<file path="src/rtl/periodic_pattern_gen_pkg.sv">
// Shared definitions for the periodic pattern generator: pattern update modes.
package pattern_gen_pkg;

  typedef logic [1:0] mode_t;

  localparam mode_t MODE_INV  = 2'b00;
  localparam mode_t MODE_ROL  = 2'b01;
  localparam mode_t MODE_INC  = 2'b10;
  localparam mode_t MODE_HOLD = 2'b11;

endpackage

</file>
<file path="src/rtl/periodic_pattern_gen_if.sv">
// Control/observe bundle of the pattern generator; master drives controls, slave is the generator.
interface periodic_pattern_gen_if
  import pattern_gen_pkg::*;
#(
  parameter int WIDTH = 4,
  parameter int CNT_W = 8
) ();

  logic             en;
  logic             period_ld;
  logic [CNT_W-1:0] period_in;
  logic             seed_ld;
  logic [WIDTH-1:0] seed_in;
  mode_t            mode;
  logic [WIDTH-1:0] q;
  logic             tick;
  logic [CNT_W-1:0] cnt;

  modport master (
    output en, period_ld, period_in, seed_ld, seed_in, mode,
    input  q, tick, cnt
  );

  modport slave (
    input  en, period_ld, period_in, seed_ld, seed_in, mode,
    output q, tick, cnt
  );

endinterface

</file>
<file path="src/rtl/periodic_pattern_gen_counter.sv">
// Period counter: counts enabled cycles and flags the last cycle of each period.
module period_counter
  import pattern_gen_pkg::*;
#(
  parameter int CNT_W = 8
) (
  input  logic             clk,
  input  logic             rst,
  input  logic             en,
  input  logic             clr,
  input  logic [CNT_W-1:0] period,
  output logic [CNT_W-1:0] cnt,
  output logic             wrap
);

  logic [CNT_W-1:0] cnt_q;
  logic [CNT_W-1:0] cnt_d;
  logic [CNT_W-1:0] eff_period;

  // A programmed period of zero behaves as a period of one.
  assign eff_period = (period == '0) ? CNT_W'(1) : period;
  assign wrap       = en && (cnt_q == eff_period - CNT_W'(1));

  always_comb begin
    cnt_d = cnt_q;
    if (clr)       cnt_d = '0;
    else if (wrap) cnt_d = '0;
    else if (en)   cnt_d = cnt_q + CNT_W'(1);
  end

  always_ff @(posedge clk or negedge rst) begin
    if (!rst) cnt_q <= '0;
    else      cnt_q <= cnt_d;
  end

  assign cnt = cnt_q;

endmodule

</file>
<file path="src/rtl/periodic_pattern_gen.sv">
// Periodic pattern generator: updates q by the selected mode once every programmed period.
module periodic_pattern_gen
  import pattern_gen_pkg::*;
#(
  parameter int WIDTH          = 4,
  parameter int CNT_W          = 8,
  parameter int DEFAULT_PERIOD = 30
) (
  input logic                  clk,
  input logic                  rst,
  periodic_pattern_gen_if.slave bus
);

  logic [CNT_W-1:0] period_q, period_d;
  logic [WIDTH-1:0] q_q, q_d;
  logic             tick_q, tick_d;
  logic [CNT_W-1:0] cnt;
  logic             wrap;
  logic             load;

  // Rotation built bitwise so that WIDTH==1 collapses cleanly to hold.
  function automatic logic [WIDTH-1:0] next_pattern(input logic [WIDTH-1:0] cur, input mode_t m);
    logic [WIDTH-1:0] rol;
    logic [WIDTH-1:0] res;
    for (int i = 0; i < WIDTH; i++) rol[(i + 1) % WIDTH] = cur[i];
    case (m)
      MODE_INV: res = ~cur;
      MODE_ROL: res = rol;
      MODE_INC: res = cur + WIDTH'(1);
      default:  res = cur;
    endcase
    return res;
  endfunction

  assign load = bus.period_ld | bus.seed_ld;

  period_counter #(.CNT_W(CNT_W)) u_cnt (
    .clk    (clk),
    .rst    (rst),
    .en     (bus.en),
    .clr    (load),
    .period (period_q),
    .cnt    (cnt),
    .wrap   (wrap)
  );

  // Loads take precedence and suppress any pattern update in the same cycle.
  always_comb begin
    period_d = period_q;
    q_d      = q_q;
    tick_d   = 1'b0;
    if (load) begin
      if (bus.period_ld) period_d = bus.period_in;
      if (bus.seed_ld)   q_d      = bus.seed_in;
    end else if (wrap) begin
      q_d    = next_pattern(q_q, bus.mode);
      tick_d = 1'b1;
    end
  end

  always_ff @(posedge clk or negedge rst) begin
    if (!rst) begin
      period_q <= CNT_W'(DEFAULT_PERIOD);
      q_q      <= '0;
      tick_q   <= 1'b0;
    end else begin
      period_q <= period_d;
      q_q      <= q_d;
      tick_q   <= tick_d;
    end
  end

  assign bus.q    = q_q;
  assign bus.tick = tick_q;
  assign bus.cnt  = cnt;

endmodule

</file>
<file path="src/flat_wrapper.sv">
// flat-port wrapper written by rule: the top's interface ports become plain ports
module periodic_pattern_gen_flat import pattern_gen_pkg::*;
#(
  parameter int WIDTH          = 4,
  parameter int CNT_W          = 8,
  parameter int DEFAULT_PERIOD = 30
)
  (clk, rst, bus_en, bus_period_ld, bus_period_in, bus_seed_ld, bus_seed_in, bus_mode, bus_q, bus_tick, bus_cnt);
  periodic_pattern_gen_if #(.WIDTH(WIDTH), .CNT_W(CNT_W)) bus_i ();
  input logic clk;
  input logic rst;
  input wire logic [$bits(bus_i.en)-1:0] bus_en;
  input wire logic [$bits(bus_i.period_ld)-1:0] bus_period_ld;
  input wire logic [$bits(bus_i.period_in)-1:0] bus_period_in;
  input wire logic [$bits(bus_i.seed_ld)-1:0] bus_seed_ld;
  input wire logic [$bits(bus_i.seed_in)-1:0] bus_seed_in;
  input wire logic [$bits(bus_i.mode)-1:0] bus_mode;
  output wire logic [$bits(bus_i.q)-1:0] bus_q;
  output wire logic [$bits(bus_i.tick)-1:0] bus_tick;
  output wire logic [$bits(bus_i.cnt)-1:0] bus_cnt;
  assign bus_i.en = bus_en;
  assign bus_i.period_ld = bus_period_ld;
  assign bus_i.period_in = bus_period_in;
  assign bus_i.seed_ld = bus_seed_ld;
  assign bus_i.seed_in = bus_seed_in;
  assign bus_i.mode = bus_mode;
  assign bus_q = bus_i.q;
  assign bus_tick = bus_i.tick;
  assign bus_cnt = bus_i.cnt;
  periodic_pattern_gen #(.WIDTH(WIDTH), .CNT_W(CNT_W), .DEFAULT_PERIOD(DEFAULT_PERIOD)) u_core (.clk(clk), .rst(rst), .bus(bus_i));
endmodule
</file>
<file path="config.mk">
export PLATFORM = ihp-sg13g2
export DESIGN_NAME = periodic_pattern_gen_flat
export DESIGN_NICKNAME = d
export VERILOG_FILES = /design/src/rtl/periodic_pattern_gen_pkg.sv /design/src/rtl/periodic_pattern_gen_if.sv /design/src/rtl/periodic_pattern_gen_counter.sv /design/src/rtl/periodic_pattern_gen.sv /design/src/flat_wrapper.sv
export SDC_FILE = /design/constraint.sdc
export NUM_CORES = 1
export LEC_CHECK = 0
export CAP_MARGIN = 20
export CELL_PAD_IN_SITES_DETAIL_PLACEMENT = 2
export CELL_PAD_IN_SITES_GLOBAL_PLACEMENT = 2
export CORE_MARGIN = 17
export CORE_UTILIZATION = 43
export DETAILED_ROUTE_END_ITERATION = 16
export DONT_BUFFER_PORTS = 1
export PLACE_DENSITY_LB_ADDON = 0.1
export SYNTH_ARGS = -nofsm -noshare
export SYNTH_HDL_FRONTEND = slang
export SYNTH_HIERARCHICAL = 1
export SYNTH_SLANG_ARGS = --single-unit
</file>
<file path="constraint.sdc">
create_clock -name clk -period 4.54 [get_ports clk]
set_input_delay 0.227 -clock clk [delete_from_list [all_inputs] [get_ports clk]]
set_output_delay 0.227 -clock clk [all_outputs]
set_load 0.03 [all_outputs]
</file>
## Word-level counts from Yosys, hierarchy flattened

Cells that the tools add are included.

- Output and inout port bits: 13
- Bits of input ports: 19
- Logic and storage cells: 31
- Register bits after elaboration: 21

- Bitwise logic cells: 2
- Reductions and logical operators: 8
- Multiplexer cells: 10
- Equality and inequality tests: 4
- Add/subtract/negate cells: 3

Operators by type and width:

| operator | number |
|---|---|
| 2-to-1 mux 8 bit | 4 |
| 2-to-1 mux 4 bit | 3 |
| case mux 4 bit (3 select lines) | 1 |
| adder 8 x 1 -> 8 bit (second input constant) | 1 |
| == test 8 bit | 1 |
| zero test 8 bit | 1 |
| subtractor 8 x 1 -> 8 bit (second input constant) | 1 |
| adder 4 x 1 -> 4 bit (second input constant) | 1 |
| NOT 4 bit | 1 |
| nonzero test 4 bit | 1 |
| AND reduction 3 bit | 1 |
| nonzero test 3 bit | 1 |
| == test 2 x 1 -> 1 bit (second input constant) | 1 |
| == test 2 bit (second input constant) | 1 |
| zero test 2 bit | 1 |
| 2-to-1 mux 1 bit | 2 |
| != test 2 bit (second input constant) | 1 |
| AND reduction 2 bit | 1 |
| nonzero test 2 bit | 1 |
| logical AND 1 bit | 1 |
| OR 1 bit | 1 |

## Depth between registers and ports, before layout

Gate-level depths: netlist of run 1.

- Depth after elaboration: 7
- Mapped depth: 12

## Modules after synthesis

The synthesis of run 1 kept the hierarchy.

Modules (own cells, without submodules):

| module | cells an instance | instances | area each (um^2) |
|---|---|---|---|
| periodic_pattern_gen | 72 | 1 | 1,219.2 |
| period_counter | 80 | 1 | 1,193.9 |

## Worst setup path before layout of run 1

Ideal clock, no wire load.

- Path kind: flip-flop to flip-flop
- Start: register u_core.period_q[1]
- End: register u_core.q_q[2] (netlist: u_core/bus.q[2])
- Path slack: 2.949 ns
- Data required time: 4.422 ns
- Data arrival time: 1.473 ns
- Period minus slack after synthesis: 1.591 ns
- Cell stages (with the launch flop): 13
- Setup time: 0.118 ns
- Path through: dfrbpq_1 > inv_1 > or3_1 > nor4_2 > o21ai_1 > a221oi_1 > buf_4 > and2_1 > nand2b_1 > a21o_1 > nor2b_2 > a221oi_1 > a21o_1

- Cells in the longest elaborated chain, start to end: 7

RTL lines:

| element | line | RTL |
|---|---|---|
| start: declaration | periodic_pattern_gen.sv:14 | `logic [CNT_W-1:0] period_q, period_d;` |
| start signal: assignment | periodic_pattern_gen.sv:63 | `period_q <= CNT_W'(DEFAULT_PERIOD);` |
| start signal: assignment | periodic_pattern_gen.sv:67 | `period_q <= period_d;` |
| zero test 8 bit | periodic_pattern_gen_counter.sv:21 | `assign eff_period = (period == '0) ? CNT_W'(1) : period;` |
| 2-to-1 mux 8 bit * | periodic_pattern_gen_counter.sv:21 |  |
| subtractor 8 x 1 -> 8 bit * | periodic_pattern_gen_counter.sv:22 | `assign wrap = en && (cnt_q == eff_period - CNT_W'(1));` |
| == test 8 bit * | periodic_pattern_gen_counter.sv:22 |  |
| logical AND 1 bit * | periodic_pattern_gen_counter.sv:22 |  |
| net u_core.wrap | periodic_pattern_gen.sv:18 | `logic wrap;` |
| nonzero test 2 bit (no line) * | - |  |
| AND reduction 3 bit (no line) * | - |  |
| end signal: assignment | periodic_pattern_gen.sv:68 | `q_q <= q_d;` |
| end: declaration | periodic_pattern_gen.sv:15 | `logic [WIDTH-1:0] q_q, q_d;` |

Mark *: on every way through the listed nets, which the timed path passes. The rest lies on a longest branch.
A chain may end at the register's enable or synchronous reset.

## Worst setup path in the final report of run 1

- Start: register u_core.u_cnt.cnt_q[4] (netlist: u_core/u_cnt/cnt[4])
- End: register u_core.q_q[2] (netlist: u_core/bus.q[2])

- Cells in the longest elaborated chain, start to end: 4

RTL lines:

| element | line | RTL |
|---|---|---|
| start: declaration | periodic_pattern_gen_counter.sv:16 | `logic [CNT_W-1:0] cnt_q;` |
| start signal: assignment | periodic_pattern_gen_counter.sv:33 | `else cnt_q <= cnt_d;` |
| == test 8 bit | periodic_pattern_gen_counter.sv:22 |  |
| logical AND 1 bit | periodic_pattern_gen_counter.sv:22 |  |
| net u_core.wrap | periodic_pattern_gen.sv:18 |  |
| nonzero test 2 bit (no line) | - |  |
| AND reduction 3 bit (no line) | - |  |

The timed path passes the listed nets, and every way through them passes these cells.

==> impl_metrics.env, run 1 <==
export IMPL_status="completed"
export IMPL_cts_buffer_depth=2
export IMPL_core_um2=5343
export IMPL_grt_busiest_layer="Metal2"
export IMPL_overflow=0
export IMPL_rrSetupSlack_ns=2.68
export IMPL_drc=0
export IMPL_holdWs_ns=0.09905
export IMPL_initial_utilization_pct=45.16
export IMPL_area_growth_pct=2.782
export IMPL_die_w_um=108.9
export IMPL_rsz0062_at_grt="no"
export IMPL_stdcell_count=159
export IMPL_synth_distinct_cells=31
export IMPL_ctsHtreeMaxLevel=2
export IMPL_track_usage_pct=6.031
export IMPL_finalHoldViolations=0
export IMPL_min_to="u_core/bus.tick$_DFF_PN0_"
export IMPL_cts_resized=0
export IMPL_dr_first_iter_drc_count=33
export IMPL_slew_violations=0
export IMPL_tightest_slew_ns=0.2878
export IMPL_pwr_share_clk_pct=21.5
export IMPL_grt_start_max_net_pins=22
export IMPL_netlist_area_um2=2413
export IMPL_switching_share_pct=19.36
export IMPL_hold_start="bus_seed_ld"
export IMPL_seqPwrFrac_pct=68.5
export IMPL_setup_tns_ns=0
export IMPL_crit_arrival_ns=1.93
export IMPL_synth_nets=171
export IMPL_drtPass1Iterations=4
export IMPL_whs_path_depth=1
export IMPL_combPwrFrac_pct=10.0
export IMPL_yosys_warnings=5
export IMPL_fin_util_pct=46.42
export IMPL_ant_nets=0
export IMPL_clock_root_buffer="buf_4"
export IMPL_synthCells=152
export IMPL_required_ns=4.61
export IMPL_post_cts_setup_buffers=0
export IMPL_synth_top_area_cell="dfrbpq_1"
export IMPL_cts_tree="done"
export IMPL_nFillCells=355
export IMPL_taps=0
export IMPL_wl_um=4931
export IMPL_cp_max_fo=8
export IMPL_fin_crit_ns=1.858
export IMPL_ys_seq_area_share_pct=42.63
export IMPL_grtUsagemetal4_pct=0
export IMPL_drv_fanout=0
export IMPL_die_area_um2=11860
export IMPL_cts_buffers=5
export IMPL_drive_gt1_share_pct=8.176
export IMPL_slowest_stage="dfrbpq_1"
export IMPL_post_dp_cell_area_um2=2391
export IMPL_period_share_pct=40.93
export IMPL_dieHeight_um=108.9
export IMPL_antenna_found_initial=0
export IMPL_dpl_hpwl_um=3777
export IMPL_std_cell_rows=19
export IMPL_p_sw_w=0.00007756
export IMPL_max_freq_mhz=538.1
export IMPL_p_int_w=0.0003230
export IMPL_finalClockSkew_ns=0.003985
export IMPL_clk_latency_ns=0.19
export IMPL_ir_worst_vdd_mv=1.594
export IMPL_r2r_cells=10
export IMPL_p_per_area_nw_per_um2=161.6
export IMPL_diodes=0
export IMPL_ys_flop_type="dfrbpq_1"
export IMPL_final_cell_area_um2=2480
export IMPL_wl_per_cell_um=31.01
export IMPL_relSlewSlack_pct=88.52
export IMPL_critPathLaunchType="flop"
export IMPL_grt_pass1_vias=1178
export IMPL_power_leakage_nw=183.7
export IMPL_hold_buffers=0
export IMPL_r2r_end="u_core/bus.q[2]$_DFFE_PN0P_"
export IMPL_via_count=1110
export IMPL_cts_sinks=21
export IMPL_synth_top_cell_area_share_pct=42.63
export IMPL_grt_use_metal3_pct=8.259
export IMPL_finalNetCount=177
export IMPL_setup_viol=0
export IMPL_gp_congestion=0.4946
export IMPL_use_metal2_pct=17.13
export IMPL_crit_type="flop to flop"
export IMPL_crit_path_end_kind="flop"
export IMPL_port_buffer_count=0
export IMPL_worstHoldPathType="primary input to flop"
export IMPL_ys_ff_latch=21
export IMPL_num_io_pins=32
export IMPL_cap_violations=0
export IMPL_grt_first_pass_wirelength_um=8006
export IMPL_vias_per_cell=6.981
export IMPL_avgSynthCellArea_um2=15.88
export IMPL_synthTopCellsByArea="dfrbpq_1 43%, a21oi_1 6.8%, mux2_1 6.8%"
export IMPL_crit_chain="xnor2_1 > mux2_1 > mux2_1 > a21oi_2 > and2_1 > nand2b_1 > a21o_1 > nor2b_2 > a221oi_1 > a21o_1"
export IMPL_place_inst=151
export IMPL_path_clk_slew_ns=0.04
export IMPL_critPathMaxStageDelay_ns=0.35
export IMPL_rr_startpoint="u_core/u_cnt/cnt[4]$_DFFE_PN0P_"
power by group through the flow:
stage | Sequential [W] | Combinational (W) | Clock (W)
floorplan | 0.000274 | 0.0000348 | 0
global placement | 0.000277 | 0.0000384 | 0
detailed placement | 0.000278 | 0.0000398 | 0
CTS | 0.000275 | 0.0000404 | 0.0000887
global route | 0.000276 | 0.0000447 | 0.0000970
finish | 0.000274 | 0.0000402 | 0.0000862
kinds of logic (layout without fill, tap and decap cells):
kind of cell,count (synthesis),after routing,synth area share (%)
and+or+nand+nor,66,66,26.39
AOI/OAI and AO/OA,33,33,14.43
DFF,21,21,42.63
buffers and inverters,13,20,3.760
xor gates and xnor gates,10,10,6.015
muxes,9,9,6.767
area by class of cell:
class	count	area, um2	share of cell area, %
clock buffer	5	72.58	2.926
inverter	10	54.43	2.195
sequential	21	1029	41.48
clock inverter	3	16.33	0.6584
timing repair buffer	2	14.52	0.5852
multi-input combinational	118	1294	52.16
worst max-delay path by stage:
stage                                          from                           to  cells after the start
floorplan            u_core/period_q[1]$_DFFE_PN1P_  u_core/bus.q[2]$_DFFE_PN0P_                     12
detailed placement  u_core/u_cnt/cnt[4]$_DFFE_PN0P_  u_core/bus.q[2]$_DFFE_PN0P_                     10
global route        u_core/u_cnt/cnt[4]$_DFFE_PN0P_  u_core/bus.q[2]$_DFFE_PN0P_                     10
finish              u_core/u_cnt/cnt[4]$_DFFE_PN0P_  u_core/bus.q[2]$_DFFE_PN0P_                     10
CTS                 u_core/u_cnt/cnt[4]$_DFFE_PN0P_  u_core/bus.q[2]$_DFFE_PN0P_                     10
global placement    u_core/u_cnt/cnt[4]$_DFFE_PN0P_  u_core/bus.q[2]$_DFFE_PN0P_                     10
cell usage after synthesis (4+ instances only):
cell / count
nor3_1: 5
dfrbpq_1: 21
a221oi_1: 5
nor2_1: 9
nand2b_1: 13
mux2_1: 9
xnor2_1: 8
nand2_1: 9
o21ai_1: 4
a21oi_1: 18
inv_1: 10
nand3_1: 5
nor2b_1: 5
or2_1: 5
routing by layer:
metal	routed length, um	part of all wire (%)
Metal5	0	0
Metal3	1931	39
Metal2	2938	60
Metal4	61	1.2
through the flow:
step	setup WS, ns	power (W)
CTS	2.664	0.0004038
floorplan	2.949	0.0003086
global route	2.536	0.0004173
finish	2.682	0.0004007
detailed placement	2.690	0.0003175
global placement	2.774	0.0003158
worst max-delay path, delay by kind of cell (launching register included):
family,cells,cell delay [ns]
xor+xnor,1,0.20
simple gates,3,0.33
flops,1,0.35
compound gates,4,0.52
mux,2,0.34
state kept, by name (all words and copies together), names as in the netlist:
| signal | flops |
|---|---|
| u_core/bus.q | 4 |
| u_core/period_q | 8 |
| u_core/u_cnt/cnt | 8 |
| u_core/bus.tick | 1 |
cell usage in the layout (no fill, tap or decap), drive strengths merged:
master	instances
a21oi	20
and2	2
nor2	9
nor2b	7
nor3	6
or2	5
or3	2
mux2	9
nand2	9
nand3	5
a221oi	5
nor4	2
and3	1
buf	7
xnor2	8
o21ai	4
and4	1
or4	1
nand2b	13
nand4	2
a21o	2
inv	13
nand3b	1
xor2	2
dfrbpq	21
a22oi	2
No activity file was read; power rests on OpenSTA's default activity.
==> inputs of run 2 (changes only) <==
- CORE_UTILIZATION: 43 -> 36
- clock period: 4.54 -> 1.6 ns (I/O delays scaled with it)
==> run 2 against run 1 <==
  * The flow now finishes with violations (setup timing)
  * Register-to-register slack worse by 2.8 ns
  * Power grew to 3.0 times the previous value
  * Via count up 15%
  * Sequential power grew to 2.8 times the previous value
  * Routed wire length up 24%
  * Critical endpoint unchanged
  * Largest power group unchanged
  * Highest routed layer unchanged
==> impl_metrics.env, run 2 (same netlist as run 1, synthesis figures left out) <==
export IMPL_nFillCells=433
export IMPL_ir_worst_vdd_mv=3.825
export IMPL_drive_gt1_share_pct=14.49
export IMPL_cts_sinks=21
export IMPL_track_usage_pct=6.476
export IMPL_initial_utilization_pct=37.48
export IMPL_period_share_pct=107.4
export IMPL_slowest_stage="dfrbpq_2"
export IMPL_wl_metal4_um=73
export IMPL_gp_congestion=0.5137
export IMPL_dieHeight_um=115.9
export IMPL_pre_cts_slack_ns=-0.09127
export IMPL_diodes=0
export IMPL_via_count=1276
export IMPL_power_leakage_nw=223.7
export IMPL_port_buffer_count=0
export IMPL_cap_violations=0
export IMPL_tightest_slew_ns=0.2744
export IMPL_crit_type="flop to flop"
export IMPL_std_cell_rows=21
export IMPL_drv_fanout=0
export IMPL_grt_start_max_net_pins=18
export IMPL_violations="setup timing"
export IMPL_p_per_area_nw_per_um2=403.9
export IMPL_drc=0
export IMPL_crit_chain="inv_4 > nor3_2 > nor4_2 > buf_1 > or3_2 > a221oi_1 > and2_1 > nand2b_1 > a21o_1 > nor2b_2 > a221oi_1 > a21o_1"
export IMPL_setup_viol=4
export IMPL_max_freq_mhz=582.0
export IMPL_drtPass1Iterations=4
export IMPL_r2r_cells=12
export IMPL_slew_violations=0
export IMPL_required_ns=1.68
export IMPL_clk_latency_ns=0.20
export IMPL_rrSetupSlack_ns=-0.12
export IMPL_area_growth_pct=25.19
export IMPL_dr_first_iter_drc_count=51
export IMPL_seq_area_um2=1038
export IMPL_taps=0
export IMPL_critPathMaxStageDelay_ns=0.21
export IMPL_fin_crit_ns=1.718
export IMPL_whs_path_depth=2
export IMPL_wl_metal2_um=3595
export IMPL_die_area_um2=13430
export IMPL_wl_um=6101
export IMPL_grt_pass1_vias=1363
export IMPL_die_w_um=115.9
export IMPL_worstHoldPathType="primary input to flop"
export IMPL_clock_root_buffer="buf_4"
export IMPL_cts_buffers=5
export IMPL_multi_input_area_um2=1328
export IMPL_ctsHtreeMaxLevel=2
export IMPL_finalClockSkew_ns=0.003085
export IMPL_grt_first_pass_wirelength_um=9626
export IMPL_num_io_pins=32
export IMPL_holdWs_ns=0.007324
export IMPL_relSlewSlack_pct=89.06
export IMPL_overflow=0
export IMPL_mostFrequentLayoutCells="34 x buf_1, 16 x dfrbpq_1, 15 x a21oi_1"
export IMPL_routed_wl_metal3_um=2432
export IMPL_final_common_cell="buf_1"
export IMPL_antenna_found_initial=0
export IMPL_crit_arrival_ns=1.80
export IMPL_cp_max_fo=6
export IMPL_cts_buffer_depth=2
export IMPL_cts_tree="done"
export IMPL_crit_path_end_kind="flop"
export IMPL_dpl_hpwl_um=4263
export IMPL_fin_util_pct=46.91
export IMPL_path_clk_slew_ns=0.05
export IMPL_status="finished, violations left"
export IMPL_rsz0062_at_grt="yes"
export IMPL_setup_slack_ns=-0.1183
export IMPL_ant_nets=0
export IMPL_finalNetCount=225
export IMPL_vias_per_cell=6.164
export IMPL_finalHoldViolations=0
export IMPL_core_um2=6439
export IMPL_wl_per_cell_um=29.47
export IMPL_critPathLaunchType="flop"
## run 2: cell count changes in the layout (fill, tap and decap cells not counted), sizes merged
cell and delta:
buf +34, dlygate4sd3 +14
## run 2: final timing paths
path / startpoint / endpoint
worst max-delay path: u_core/period_q[1]$_DFFE_PN1P_ / u_core/bus.q[2]$_DFFE_PN0P_
worst min-delay path: bus_seed_in[0] / u_core/bus.q[0]$_DFFE_PN0P_
worst max register to register: u_core/period_q[1]$_DFFE_PN1P_ / u_core/bus.q[2]$_DFFE_PN0P_
worst min register to register: u_core/period_q[7]$_DFFE_PN0P_ / u_core/period_q[7]$_DFFE_PN0P_
max in group asynchronous: rst / u_core/period_q[4]$_DFFE_PN1P_
min in group asynchronous: rst / u_core/u_cnt/cnt[5]$_DFFE_PN0P_
## run 2: stage by stage
step                      total power (W)  cells  cell area (um2)  setup TNS [ns]
after detailed placement        0.0009112    168             2517         -0.2706
after floorplan                 0.0008757    152             2413               0
after global placement          0.0009048    168             2517        -0.01898
after CTS                        0.001203    199             2887        -0.07011
after global routing             0.001271    207             3021          -1.206
final                            0.001220    207             3021         -0.3602
## run 2: metal layers
metal   GRT usage (%)  part of all wire, %  vias to the layer above
Metal3          8.564                   40                       15
Metal5              0                    0                        -
Metal2          18.72                   59                      604
Metal4              0                  1.2                        0
Metal1              -                    -                      657
## run 2: worst max-delay path, delay by kind of cell, from the launching register on
| family | cells | cell delay (ns) |
|---|---|---|
| DFF | 1 | 0.21 |
| and+or+nand+nor | 6 | 0.74 |
| AOI/OAI and AO/OA | 4 | 0.55 |
| buffers and inverters | 2 | 0.12 |
## run 2: what timing repair did
action,CTS,global route
endpoints found under the setup margin,4,6
pin swaps,6,11
hold buffers,11,3
hold endpoints to repair,23,3
resized for setup,6,13
setup buffers,12,5
## run 2: final cells by class
type,count,area share [%]
Timing Repair Buffer,50,16.34
Clock buffer,5,2.402
Sequential cell,21,34.35
Inverter,10,2.402
Multi-Input combinational cell,118,43.96
Clock inverter,3,0.5405
## run 2: power by group
part | switching, W | internal [W] | total [W]
logic | 0.0000854 | 0.0000965 | 0.000182
registers | 0.0000376 | 0.000740 | 0.000778
clock network | 0.000139 | 0.000121 | 0.000261
total | 0.000262 | 0.000958 | 0.00122
==> inputs of run 3 (changes only) <==
- SKIP_LAST_GASP: default -> 1
==> run 3 against run 2 <==
  * The run still ends with setup timing unresolved
  * Worst hold slack about the same
  * First-iteration DRC count unchanged
  * Power unchanged
  * Fmax about the same
  * Cell count unchanged
  * Critical path type unchanged
  * Critical endpoint unchanged
  * Highest routed layer unchanged
==> impl_metrics.env, run 3 (same netlist as run 1, synthesis figures left out) <==
export IMPL_area_growth_pct=25.19
export IMPL_cts_tree="done"
export IMPL_routed_wl_metal3_um=2433
export IMPL_violations="setup timing"
export IMPL_drc=0
export IMPL_mostFrequentLayoutCells="34 x buf_1, 16 x dfrbpq_1, 15 x a21oi_1"
export IMPL_rrSetupSlack_ns=-0.12
export IMPL_clock_root_buffer="buf_4"
export IMPL_critPathLaunchType="flop"
export IMPL_vias_per_cell=6.164
export IMPL_ant_nets=0
export IMPL_die_area_um2=13430
export IMPL_worstHoldPathType="primary input to flop"
export IMPL_relSlewSlack_pct=89.06
export IMPL_drive_gt1_share_pct=14.49
export IMPL_crit_type="flop to flop"
export IMPL_die_w_um=115.9
export IMPL_required_ns=1.68
export IMPL_cp_endpoint="u_core/bus.q[2]$_DFFE_PN0P_"
export IMPL_num_io_pins=32
export IMPL_cts_sinks=21
export IMPL_power_leakage_nw=223.7
export IMPL_gp_congestion=0.5137
export IMPL_overflow=0
export IMPL_place_inst=168
export IMPL_wl_metal2_um=3596
export IMPL_grt_first_pass_wirelength_um=9626
export IMPL_p_per_area_nw_per_um2=403.9
export IMPL_setup_viol=4
export IMPL_dpl_hpwl_um=4263
export IMPL_finalHoldViolations=0
export IMPL_r2r_end="u_core/bus.q[2]$_DFFE_PN0P_"
export IMPL_taps=0
export IMPL_max_freq_mhz=581.9
export IMPL_drv_fanout=0
export IMPL_wl_per_cell_um=29.48
export IMPL_track_usage_pct=6.476
export IMPL_via_count=1276
export IMPL_wl_um=6103
export IMPL_cp_max_fo=6
export IMPL_path_clk_slew_ns=0.05
export IMPL_cap_violations=0
export IMPL_core_um2=6439
export IMPL_critPathLaunch="u_core/period_q[1]$_DFFE_PN1P_"
export IMPL_dr_first_iter_drc_count=51
export IMPL_status="finished, violations left"
export IMPL_wl_metal4_um=73
export IMPL_r2r_cells=12
export IMPL_dieHeight_um=115.9
export IMPL_clk_latency_ns=0.20
export IMPL_rr_startpoint="u_core/period_q[1]$_DFFE_PN1P_"
export IMPL_crit_path_end_kind="flop"
export IMPL_initial_utilization_pct=37.48
export IMPL_whs_path_depth=2
export IMPL_cts_buffers=5
export IMPL_period_share_pct=107.4
export IMPL_crit_arrival_ns=1.80
export IMPL_setup_slack_ns=-0.1185
export IMPL_rsz0062_at_grt="yes"
export IMPL_final_common_cell="buf_1"
export IMPL_finalNetCount=225
export IMPL_grt_start_max_net_pins=18
export IMPL_finalClockSkew_ns=0.003085
export IMPL_drtPass1Iterations=4
export IMPL_diodes=0
export IMPL_cts_buffer_depth=2
export IMPL_ctsHtreeMaxLevel=2
export IMPL_antenna_found_initial=0
export IMPL_fin_util_pct=46.91
export IMPL_port_buffer_count=0
export IMPL_stdcell_count=207
export IMPL_ir_worst_vdd_mv=3.825
export IMPL_tightest_slew_ns=0.2744
export IMPL_std_cell_rows=21
export IMPL_fin_crit_ns=1.719
export IMPL_slew_violations=0
export IMPL_grt_pass1_vias=1363
==> run 3: cell counts in the layout (fill, tap and decap cells not counted) <==
Identical to the previous run, type by type.
==> run 3: area by class of cell <==
type                       count  area (um2)
clock buffer                   5       72.58
clock inverter                 3       16.33
fill                         433        3418
inverter                      10       72.58
multi-input combinational    118        1328
sequential                    21        1038
timing repair buffer          50       493.5
==> run 3: metrics by stage <==
stage	power (W)	hold WS (ns)	TNS, ns	worst slack [ns]	area [um2]
finish	0.001220	0.007325	-0.3680	-0.1185	3021
global placement	0.0009048	0.1538	-0.01898	-0.01302	2517
global route	0.001271	0.006796	-1.209	-0.2526	3021
CTS	0.001203	0.001755	-0.07011	-0.03980	2887
floorplan	0.0008757	0.1359	0	0.009155	2413
detailed placement	0.0009112	0.1474	-0.2706	-0.09127	2517
==> run 3: per-layer routing <==
metal,vias up,GRT usage [%],part of all wire [%]
Metal1,657,-,-
Metal2,604,18.72,59
Metal3,15,8.564,40
Metal4,0,0,1.2
Metal5,-,0,0
==> run 3: worst min-delay path by stage <==
stage	from	endpoint	slack (ns)
finish	bus_seed_in[0]	u_core/bus.q[0]$_DFFE_PN0P_	0.007
global route	bus_period_ld	u_core/period_q[6]$_DFFE_PN0P_	0.007
CTS	bus_period_in[6]	u_core/period_q[6]$_DFFE_PN0P_	0.002
detailed placement	bus_seed_ld	u_core/bus.tick$_DFF_PN0_	0.15
global placement	bus_period_in[1]	u_core/period_q[1]$_DFFE_PN1P_	0.15
floorplan	bus_seed_ld	u_core/bus.tick$_DFF_PN0_	0.14
==> run 3: repair_timing <==
| item | 4_1_cts | 5_1_grt |
|---|---|---|
| setup buffers | 12 | 5 |
| pin swaps | 6 | 10 |
| hold buffers | 11 | 3 |
| setup endpoints to repair | 4 | 6 |
| resized for setup | 6 | 13 |
| hold endpoints to repair | 23 | 3 |
==> run 3: power by group <==
group	internal, W	switching (W)
combinational	0.0000965	0.0000854
clock	0.000121	0.000139
sequential	0.000740	0.0000376
total	0.000958	0.000262
==> run 3: critical path, stage by stage (launching register included) <==
cell and delay, ns:
dfrbpq_2 0.21, inv_4 0.04, nor3_2 0.15, nor4_2 0.10, buf_1 0.08, or3_2 0.16, a221oi_1 0.21, and2_1 0.14
nand2b_1 0.07, a21o_1 0.14, nor2b_2 0.12, a221oi_1 0.10, a21o_1 0.10
